File: config.mk
export PLATFORM = ihp-sg13g2
export DESIGN_NAME = sweep_hold_timer
export DESIGN_NICKNAME = d
export VERILOG_FILES = /design/src/rtl/sweep_hold_timer.sv
export SDC_FILE = /design/constraint.sdc
export NUM_CORES = 1
export LEC_CHECK = 0
export BUFFER_PORTS_ARGS = -buffer_cell sg13g2_buf_2
export CORE_AREA = 18 18 81 84
export DETAILED_ROUTE_END_ITERATION = 10
export DIE_AREA = 0 0 99 102
export PLACE_DENSITY = 0.3
export SLEW_MARGIN = 20
export SYNTH_ARGS = -nofsm -noshare
export SYNTH_HDL_FRONTEND = slang
export SYNTH_SLANG_ARGS = --single-unit
File: constraint.sdc
create_clock -name clk -period 1.4 [get_ports clk]
set_clock_uncertainty 0.05 [all_clocks]
set_input_delay 0.14 -clock clk [delete_from_list [all_inputs] [get_ports clk]]
set_output_delay 0.14 -clock clk [all_outputs]
set_load 0.005 [all_outputs]
File: src/rtl/sweep_hold_timer.sv
// sweep_hold_timer: loadable down-counter that flags the last cycle of each pattern hold window
module sweep_hold_timer #(
    parameter int HOLD_CYCLES = 5
) (
    input  logic clk,
    input  logic rst_n,
    input  logic load,
    input  logic en,
    output logic zero
);
    localparam int CW = HOLD_CYCLES > 1 ? $clog2(HOLD_CYCLES) : 1;

    logic [CW-1:0] cnt_q, cnt_d;

    always_comb cnt_d = load ? CW'(HOLD_CYCLES - 1) : (en && cnt_q != '0) ? cnt_q - 1'b1 : cnt_q;

    always_ff @(posedge clk) begin
        if (!rst_n) cnt_q <= '0;
        else        cnt_q <= cnt_d;
    end

    assign zero = cnt_q == '0;
endmodule

Yosys cells after proc, flatten, opt, wreduce, memory -nomap -nowiden
Cells that the tools add are included.

word-level totals
  bits in registers = 3
  word-level logic and storage cells = 11

cells by class
  $add $sub $neg = 1
  reductions and logical operators = 5
  mux-type cells = 2
  bitwise gates (word level) = 1

operator list
  cell                                                                number
  3-bit two-way mux                                                   2
  3-bit logical NOT                                                   1
  3-bit nonzero test                                                  1
  3-bit by 1-bit subtractor with 3-bit output, second input constant  1
  2-bit nonzero test                                                  1
  2-bit OR reduction                                                  1
  1-bit logical AND                                                   1
  1-bit inverter                                                      1

Logic depth before layout (Yosys ltp)
Gate-level depths: netlist of the first run.

  depth in word-level cells = 4
  gate-level depth with buffers = 3
  gate-level depth less buffers = 3

Least setup slack after synthesis of the first run
No wires, ideal clock.

  path kind = register -> register
  from = register cnt_q[0]
  to = register cnt_q[1]
  stages on the path, launching flop included = 4
  setup time = 0.123 ns
  setup slack = 0.842 ns
  period minus slack after synthesis = 0.558 ns
  data arrival time = 0.385 ns
  cell sequence = dfrbpq_1 -> nor2b_2 -> nand3b_1 -> a21oi_1

on the way
  word-level cells in the longest chain between the ends = 2
  elaborated cells between the ends (all ways) = 3
  classes of those cells = add/sub: 1; reduce/logical: 2

ends and longest elaborated chain
  item                                                                                 line  source
  start: declaration                                                                   13    logic [CW-1:0] cnt_q, cnt_d;
  start signal: assignment                                                             19    else cnt_q <= cnt_d;
  branches (longest 2 deep; another with 3-bit by 1-bit subtractor with 3-bit output)  --

Several ways; the timed one is not identified.
A chain may end at the register's enable or synchronous reset.

Worst setup path after layout of the first run
  from = register cnt_q[1]
  to = output zero

on the way
  word-level cells in the longest chain between the ends = 1

ends and longest elaborated chain
  item               line  source
  3-bit logical NOT  22    assign zero = cnt_q == '0;
  end: declaration   9     output logic zero

No other way between the ends.

==> results.cfg, run 1 <==
[run_status]
outcome = complete, no violations

[power]
switchingPower_uw = 35.8
p_int_uw = 172
p_seq_share_pct = 58.7
peakVddDrop_mv = 0.700
clkPwrFrac_pct = 34.2
swShare_pct = 17.2
power_leakage_uw = 0.226
p_per_area_nw_per_um2 = 581
combinationalPowerShare_pct = 7.0

[critical_path]
cp_cell_sequence = nor3_1 -> buf_2
cp_top_family = flip-flops
worstRegToRegCells = 2
path_max_fanout = 5
path_buf_inv = 1
r2r_setup_slack_ps = 790
cp.arrival_ps = 580
startpoint_type = flip-flop
r2r_start = cnt_q[1]$_SDFFE_PP0P_
reg2reg_to = cnt_q[2]$_SDFFE_PN0P_
cpPeakStageDelay_ps = 210
path_class = flip-flop to primary output
crit_path_top_delay_cell = dfrbpq_1
critPathCaptureType = primary output
worstPathRequired_ps = 1210

[logic_synthesis]
ys_ff_latch = 3
synth_compound_area_share_pct = 13.2
yosys.area_share.simple_pct = 28.5
synth_top_cells_by_area = dfrbpq_1 54%, a21oi_1 6.6%, nand2b_1 6.6%, o21ai_1 6.6%, nand3b_1 4.6%
yosysWarningCount = 1
synthMuxAreaShare_pct = 0
synth-xor-area-share_pct = 0
synth_largest_area_cell = dfrbpq_1
yosys-top-cells-count = 3 x dfrbpq_1, 2 x a21oi_1, 2 x nand2b_1, 2 x o21ai_1
synth_cell_types = 12
synth_flop_cell = dfrbpq_1
synth_comb_area_leader = simple AND/OR/NAND/NOR gates
yosysSeqAreaShare_pct = 53.6
synth_most_common_cell = dfrbpq_1
synth_top_area_share_pct = 53.6
avgSynthCellArea_um2 = 16.1
synth_area_um2 = 274
syn_inst = 17

[floorplan]
die_h_um = 102
dieArea_um2 = 10100
coreArea_um2 = 4010
ios = 5
num_tap_cells = 0
row_count = 17
initial_core_util_pct = 6.83
fp.dieW_um = 99

[grt]
grt_util_all_layers_pct = 0.980
grt_pass1_wl_um = 842
grt_max_degree = 6
top_usage_layer = Metal3
grtUsagemetal2_pct = 1.93
use_metal3_pct = 1.97
gr-total-overflow = 0
antenna_found_initial = 0
grt_use_metal4_pct = 0
grt_pass1_vias = 140

[route]
drtIter0Drc = 1
dr_wl_metal4_um = 0
wl_per_cell_um = 19.5
wl_um = 526
dr.pass1.iters = 2
viasPerCell = 4.67
dr_wl_metal3_um = 244
dr_total_vias = 126
postRouteAntennaNets = 0
wl_metal2_um = 281
drcViolationCount = 0

[sta]
setup_tns_ps = 0
rsz0062_at_grt = no
worst_slew_pin_slew_ps = 123
fmax_mhz = 1300
hold_slack_ps = 125
period_share_pct = 54.9
hold_viol = 0
drv_fanout = 0
fin_crit_ps = 768
worst_slew_margin_rel_pct = 95.1
drv_slew = 0
setup_viol = 0

[finish]
drive_gt1_share_pct = 29.6
nFillCells = 316
regMostFlops = cnt_q
register_area_um2 = 147
largest_registers = cnt_q (3)
multiInputGateArea_um2 = 114
final_nets = 32
area_growth_pct = 30.5
diodes = 0
largest_reg_flops = 3

[clock_network]
cts_setup_buffers = 0
clk_pin_slew_ps = 30
cts_made_buffers = 3
clk_latency_ps = 140
cts_resized = 0
h-tree-depth = 1
ctsHoldBuffers = 0
cts_buffer_depth = 2
cts_tree = done
clock_sinks = 3
root_buffer = buf_2

[worst_hold_path]
hp-start = rst_n
hp-class = primary input to flip-flop
holdPathEnd = cnt_q[2]$_SDFFE_PN0P_
hold_path_depth = 3

[flow_run]
cap_violations = 0

[placement]
gp_congestion = 0.443
portBuffers = 4
-- power groups by stage --
stage	clock network [uW]	logic, uW	registers [uW]
floorplan	0	8.06	122
global placement	0	14.9	123
detailed placement	0	14.7	123
CTS	74.2	14.7	122
global route	83.0	16.8	122
finish	71.1	14.6	122
-- logic make-up (layout without fill, tap and decap cells) --
family                 Yosys count  after routing
buffers and inverters            1              9
other                            1              3
AND/OR/NAND/NOR                  8              8
flip-flops                       3              3
AO/OA/AOI/OAI                    4              4
-- through the flow --
step	total power, uW	util (%)	instance area [um2]	setup WS, ps	cells
2_1_floorplan	131	-	288	842	19
3_3_place_gp	138	8.10	325	752	23
3_5_place_dp	138	8.10	325	751	23
4_1_cts	211	8.91	357	615	27
5_1_grt	222	8.91	357	581	27
6_report	208	8.91	357	632	27
-- per-layer routing --
layer | up-vias | part of all wire (%)
Metal2 | 50 | 53
Metal4 | 0 | 0
Metal1 | 76 | -
Metal5 | - | 0
Metal3 | 0 | 46
-- final cells by class --
class	count	area share (%)
Sequential cell	3	41.1
Multi-Input combinational cell	12	32.0
Timing Repair Buffer	4	10.2
Clock buffer	3	7.61
Tie cell	3	6.09
Clock inverter	1	1.52
Inverter	1	1.52
-- worst reg2reg max path, stage by stage (launching register included) --
cell and delay, ps:
dfrbpq_1 210, nor4_1 160, nor2_1 70
-- cells in the final DEF (no fill, tap or decap) --
master	n
a21oi_1	2
nor2_1	1
nor3_1	1
dfrbpq_1	3
nand2_1	1
nor4_1	1
nand3b_1	1
inv_1	2
o21ai_1	2
buf_2	7
nor2b_2	1
tiehi	3
nand2b_1	2
-- worst max-delay path by stage --
| stage | start | end | slack (ps) | cells after the start |
|---|---|---|---|---|
| 2_1_floorplan | cnt_q[0]$_SDFFE_PP0P_ | cnt_q[1]$_SDFFE_PP0P_ | 840 | 3 |
| 3_3_place_gp | en | cnt_q[1]$_SDFFE_PP0P_ | 750 | 4 |
| 3_5_place_dp | en | cnt_q[1]$_SDFFE_PP0P_ | 750 | 4 |
| 4_1_cts | cnt_q[1]$_SDFFE_PP0P_ | zero | 620 | 2 |
| 5_1_grt | cnt_q[1]$_SDFFE_PP0P_ | zero | 580 | 2 |
| 6_report | cnt_q[1]$_SDFFE_PP0P_ | zero | 630 | 2 |
Note: power is estimated with default switching activity, not from simulation.
==> run 2: changes to the inputs <==
ABC_AREA = 1   (was not set)
clock period = 0.8 ns   (was 1.4 ns; I/O delays follow)
==> run 2 against run 1 <==
  * Critical path depth grew 2
  * Via count up 12%
  * Critical endpoint unchanged
  * Cell area grew 6.6%
  * Largest cell class unchanged
  * Worst hold slack worse by 88 ps
  * Total power grew 76%
  * Count of clock-buffer cells in the layout stayed put
==> results.cfg, run 2 <==
[worst_hold_path]
hp-class = primary input to flip-flop
holdPathEnd = cnt_q[2]$_SDFFE_PN0P_
hp-start = rst_n
hold_path_depth = 3

[route]
dr.pass1.iters = 2
drcViolationCount = 0
viasPerCell = 4.41
postRouteAntennaNets = 0
dr_total_vias = 141
wl_per_cell_um = 16.9
wl_um = 542
drtIter0Drc = 9

[power]
switchingPower_uw = 66.6
combinationalPowerShare_pct = 7.3
p_seq_share_pct = 58.0
power_leakage_uw = 0.226
peakVddDrop_mv = 1.28
clkPwrFrac_pct = 34.7
swShare_pct = 18.2
power_uw = 365
p_per_area_nw_per_um2 = 959
p_int_uw = 298

[placement]
portBuffers = 4
place_area_um2 = 348
hpwl_um = 419
gp_congestion = 0.470

[critical_path]
startpoint = cnt_q[1]$_SDFFE_PP0P_
path_class = flip-flop to primary output
critPathCaptureType = primary output
cp_top_family = flip-flops
path_buf_inv = 2
reg2reg_to = cnt_q[2]$_SDFFE_PN0P_
cp.arrival_ps = 600
worstRegToRegCells = 4
startpoint_type = flip-flop
cp_cell_sequence = inv_1 -> nand2b_1 -> nor2_1 -> buf_2
crit_path_top_delay_cell = dfrbpq_1
r2r_setup_slack_ps = 200
r2r_start = cnt_q[0]$_SDFFE_PP0P_
cpPeakStageDelay_ps = 180
path_max_fanout = 3
worstPathRequired_ps = 670

[sta]
rsz0062_at_grt = no
fmax_mhz = 1370
period_share_pct = 90.9
hold_viol = 0
worst_slew_pin_slew_ps = 105
setup_viol = 0
setup_tns_ps = 0
fin_crit_ps = 727
drv_slew = 0
worst_slew_margin_rel_pct = 95.8
drv_fanout = 0

[clock_network]
h-tree-depth = 1
cts_setup_buffers = 0
ctsHoldBuffers = 0
clk_pin_slew_ps = 30
cts_made_buffers = 3
cts_resized = 0
clock_sinks = 3
root_buffer = buf_2
cts_tree = done
clk_latency_ps = 140
cts_buffer_depth = 2

[logic_synthesis]
yosysSeqAreaShare_pct = 49.4
synth_cell_types = 11
synth_area_um2 = 298
avgSynthCellArea_um2 = 13.5
synth_flop_cell = dfrbpq_1
synth_top_cells_by_area = dfrbpq_1 49%, nand2_1 9.8%, a21oi_1 9.1%, inv_1 7.3%, nand3_1 6.1%
ys_ff_latch = 3
syn_inst = 22
yosys-top-cells-count = 4 x inv_1, 4 x nand2_1, 3 x a21oi_1, 3 x dfrbpq_1, 2 x nand3_1
synth_largest_area_cell = dfrbpq_1
synth_top_area_share_pct = 49.4
yosysWarningCount = 1

[floorplan]
initial_core_util_pct = 7.42
row_count = 17
coreArea_um2 = 4010
num_tap_cells = 0
dieArea_um2 = 10100
fp.dieW_um = 99
ios = 5
die_h_um = 102

[finish]
diodes = 0
largest_reg_flops = 3
largest_registers = cnt_q (3)
nFillCells = 315
multiInputGateArea_um2 = 111
final_nets = 37
drive_gt1_share_pct = 28.1
post-route-util_pct = 9.50
regMostFlops = cnt_q
fin_area_um2 = 381
area_growth_pct = 28.0
layout_common_cells = 7 x buf_2, 5 x inv_1, 4 x nand2_1
layout_commonest_cell = buf_2
register_area_um2 = 147

[grt]
grt_pass1_vias = 163
antenna_found_initial = 0
gr-total-overflow = 0
grt_pass1_wl_um = 921
grt_util_all_layers_pct = 1.04
grt_max_degree = 6

[run_status]
outcome = complete, no violations

[flow_run]
cap_violations = 0
[run 2: cell types whose count changed after synthesis]
cell,change
nand2b_1,-1
a21oi_1,+1
nand3_1,+2
inv_4,+1
nor4_1,-1
nor2_2,+1
nor2b_2,-1
nor3_1,-1
inv_1,+3
nand3b_1,-1
o21ai_1,-1
nand2_1,+3
[run 2: cells by family (layout without fill, tap and decap cells)]
family | Yosys count | in the layout | share of synthesized area, %
compound gates | 4 | 4 | 12.2
other cells | 1 | 3 | 2.44
buf+inv | 5 | 13 | 11.0
simple gates | 9 | 9 | 25.0
flops | 3 | 3 | 49.4
[run 2: how the worst max path moves through the flow]
stage / endpoint / slack, ps / cells past startpoint
2_1_floorplan: cnt_q[1]$_SDFFE_PP0P_ / 240 / 3
3_3_place_gp: cnt_q[1]$_SDFFE_PP0P_ / 180 / 3
3_5_place_dp: cnt_q[2]$_SDFFE_PN0P_ / 200 / 4
4_1_cts: zero / 60 / 4
5_1_grt: zero / 20 / 4
6_report: zero / 70 / 4
[run 2: worst min-delay path: stages]
cell and delay (ps):
buf_2 60, inv_1 30, a21oi_1 20
[run 2: power by group through the flow]
stage / logic, uW / registers, uW / clock network, uW
3_5_place_dp: 27.0 / 214 / 0
4_1_cts: 27.2 / 212 / 129
6_report: 26.6 / 212 / 127
3_3_place_gp: 27.7 / 214 / 0
5_1_grt: 30.8 / 212 / 140
2_1_floorplan: 14.9 / 213 / 0
[run 2: final cells by class]
type / instances / share of cell area, %
flip-flops and latches: 3 / 38.6
clock buffers: 3 / 7.14
repair buffers: 4 / 9.52
tie cells: 3 / 5.71
multi-input cells: 13 / 29.0
clock inverters: 1 / 1.43
inverters: 5 / 8.57
[run 2: per-stage QoR]
| step | instances | setup slack [ps] | hold slack, ps |
|---|---|---|---|
| after detailed placement | 28 | 199 | 183 |
| final | 32 | 72.7 | 37.1 |
| after CTS | 32 | 59.9 | 36.5 |
| after global placement | 28 | 182 | 183 |
| after global routing | 32 | 15.5 | 37.7 |
| after floorplan | 24 | 244 | 109 |
[run 2: metal layers]
layer / vias to the layer above / GRT usage [%] / routed length (um)
Metal1: 86 / - / -
Metal2: 55 / 1.65 / 227
Metal3: 0 / 2.42 / 315
Metal4: 0 / 0 / 0
Metal5: - / 0 / 0
==> run 3: changes to the inputs <==
CORE_AREA = 17 17 80 83   (was 18 18 81 84)
DIE_AREA = 0 0 97 100   (was 0 0 99 102)
SETUP_SLACK_MARGIN = 0.02   (was not set)
SKIP_CTS_REPAIR_TIMING = 1   (was not set)
==> run 3 against run 2 <==
  * Non-clock buffer count grew 1
  * Wire length is 6.8% higher
  * Count of clock-buffer cells in the layout is the same
  * First-iteration DRC count decreased by 11%
  * Sequential cell count is the same
  * Critical endpoint unchanged
  * Worst hold slack better by 0.94 ps
  * Setup slack better by 19 ps
  * Combinational power is 11% higher
  * Die area is 3.9% lower
  * Sequential power barely moved
  * Register-to-register slack got worse by 60 ps
==> results.cfg, run 3 (synthesis results as in run 2) <==
[critical_path]
cpPeakStageDelay_ps = 180
startpoint = cnt_q[1]$_SDFFE_PP0P_
reg2reg_to = cnt_q[0]$_SDFFE_PP0P_
path_class = flip-flop to primary output
critPathCaptureType = primary output
startpoint_type = flip-flop
r2r_setup_slack_ps = 140
cp_cell_sequence = inv_2 -> nand2b_1 -> nor2_2 -> buf_2
crit_path_top_delay_cell = dfrbpq_1
path_max_fanout = 3
worstPathRequired_ps = 670
worstRegToRegCells = 5
cp.arrival_ps = 580
r2r_start = cnt_q[1]$_SDFFE_PP0P_

[worst_hold_path]
hp-start = rst_n
hold_path_depth = 3
hp-class = primary input to flip-flop
holdPathEnd = cnt_q[2]$_SDFFE_PN0P_

[clock_network]
cts_buffer_depth = 2
clk_pin_slew_ps = 30
cts_tree = done
clock_sinks = 3
h-tree-depth = 1
cts_made_buffers = 3
root_buffer = buf_2
clk_latency_ps = 140

[placement]
dp_slack_ps = 193
portBuffers = 4
gp_congestion = 0.474

[finish]
diodes = 0
largest_reg_flops = 3
register_area_um2 = 147
layout_common_cells = 7 x buf_2, 4 x nand2_1, 4 x inv_1
regMostFlops = cnt_q
multiInputGateArea_um2 = 114
nFillCells = 294
final_nets = 38
layout_commonest_cell = buf_2
post-route-util_pct = 10.4
area_growth_pct = 32.3
drive_gt1_share_pct = 33.3
largest_registers = cnt_q (3)

[grt]
grt_max_degree = 6
grt_pass1_wl_um = 885
grt_util_all_layers_pct = 1.06
antenna_found_initial = 0
gr-total-overflow = 0
grt_pass1_vias = 150

[floorplan]
die_h_um = 100
initial_core_util_pct = 7.88
coreArea_um2 = 3770
num_tap_cells = 0
dieArea_um2 = 9700
fp.dieW_um = 97
row_count = 16
ios = 5

[sta]
setup_viol = 0
fin_ws_ps = 91.8
drv_slew = 0
fin_crit_ps = 708
setup_tns_ps = 0
rsz0062_at_grt = no
hold_viol = 0
hold_slack_ps = 38.0
period_share_pct = 88.5
fmax_mhz = 1410
worst_slew_pin_slew_ps = 126
drv_fanout = 0
worst_slew_margin_rel_pct = 95.0

[route]
dr.pass1.iters = 3
wl_um = 579
drtIter0Drc = 8
viasPerCell = 4.30
drcViolationCount = 0
dr_total_vias = 142
postRouteAntennaNets = 0
wl_per_cell_um = 17.5

[power]
power_leakage_uw = 0.210
peakVddDrop_mv = 1.59
p_per_area_nw_per_um2 = 935

[flow_run]
cap_violations = 0

[run_status]
outcome = complete, no violations
-- run 3: cell types whose count changed in the layout (fill, tap and decap cells not counted), sizes merged --
cell,change
buf,+1
-- run 3: worst max path at each step --
stage	endpoint	slack [ps]	depth (start not counted)
finish	zero	90	4
global route	zero	20	4
CTS	zero	40	4
detailed placement	cnt_q[2]$_SDFFE_PN0P_	190	4
global placement	cnt_q[2]$_SDFFE_PN0P_	180	4
floorplan	cnt_q[1]$_SDFFE_PP0P_	240	3
-- run 3: metrics by stage --
step,power (uW),area (um2),std cells
after global placement,242,348,28
after CTS,371,381,32
after global routing,396,394,33
final,368,394,33
after detailed placement,241,348,28
after floorplan,228,312,24
-- run 3: critical path, delay by kind of cell (launching register included) --
kind,cells,cell delay (ps)
simple gates,2,140
flops,1,180
buf+inv,2,120
-- run 3: where the power goes --
part	internal, uW	switching (uW)
Sequential	209	3.00
Clock	76.8	49.4
Combinational	14.0	15.5
Total	300	67.8
-- run 3: cell type report --
| type | count | area share, % |
|---|---|---|
| sequential | 3 | 37.3 |
| multi-input combinational | 13 | 29.0 |
| timing repair buffer | 5 | 11.1 |
| inverter | 5 | 8.76 |
| clock buffer | 3 | 6.91 |
| tie | 3 | 5.53 |
| clock inverter | 1 | 1.38 |
-- run 3: routing by layer --
metal / global-route usage, % / vias up / wire length, um
Metal5: 0 / - / 0
Metal4: 0 / 0 / 0
Metal3: 2.35 / 0 / 312
Metal2: 1.76 / 55 / 267
Metal1: - / 87 / -
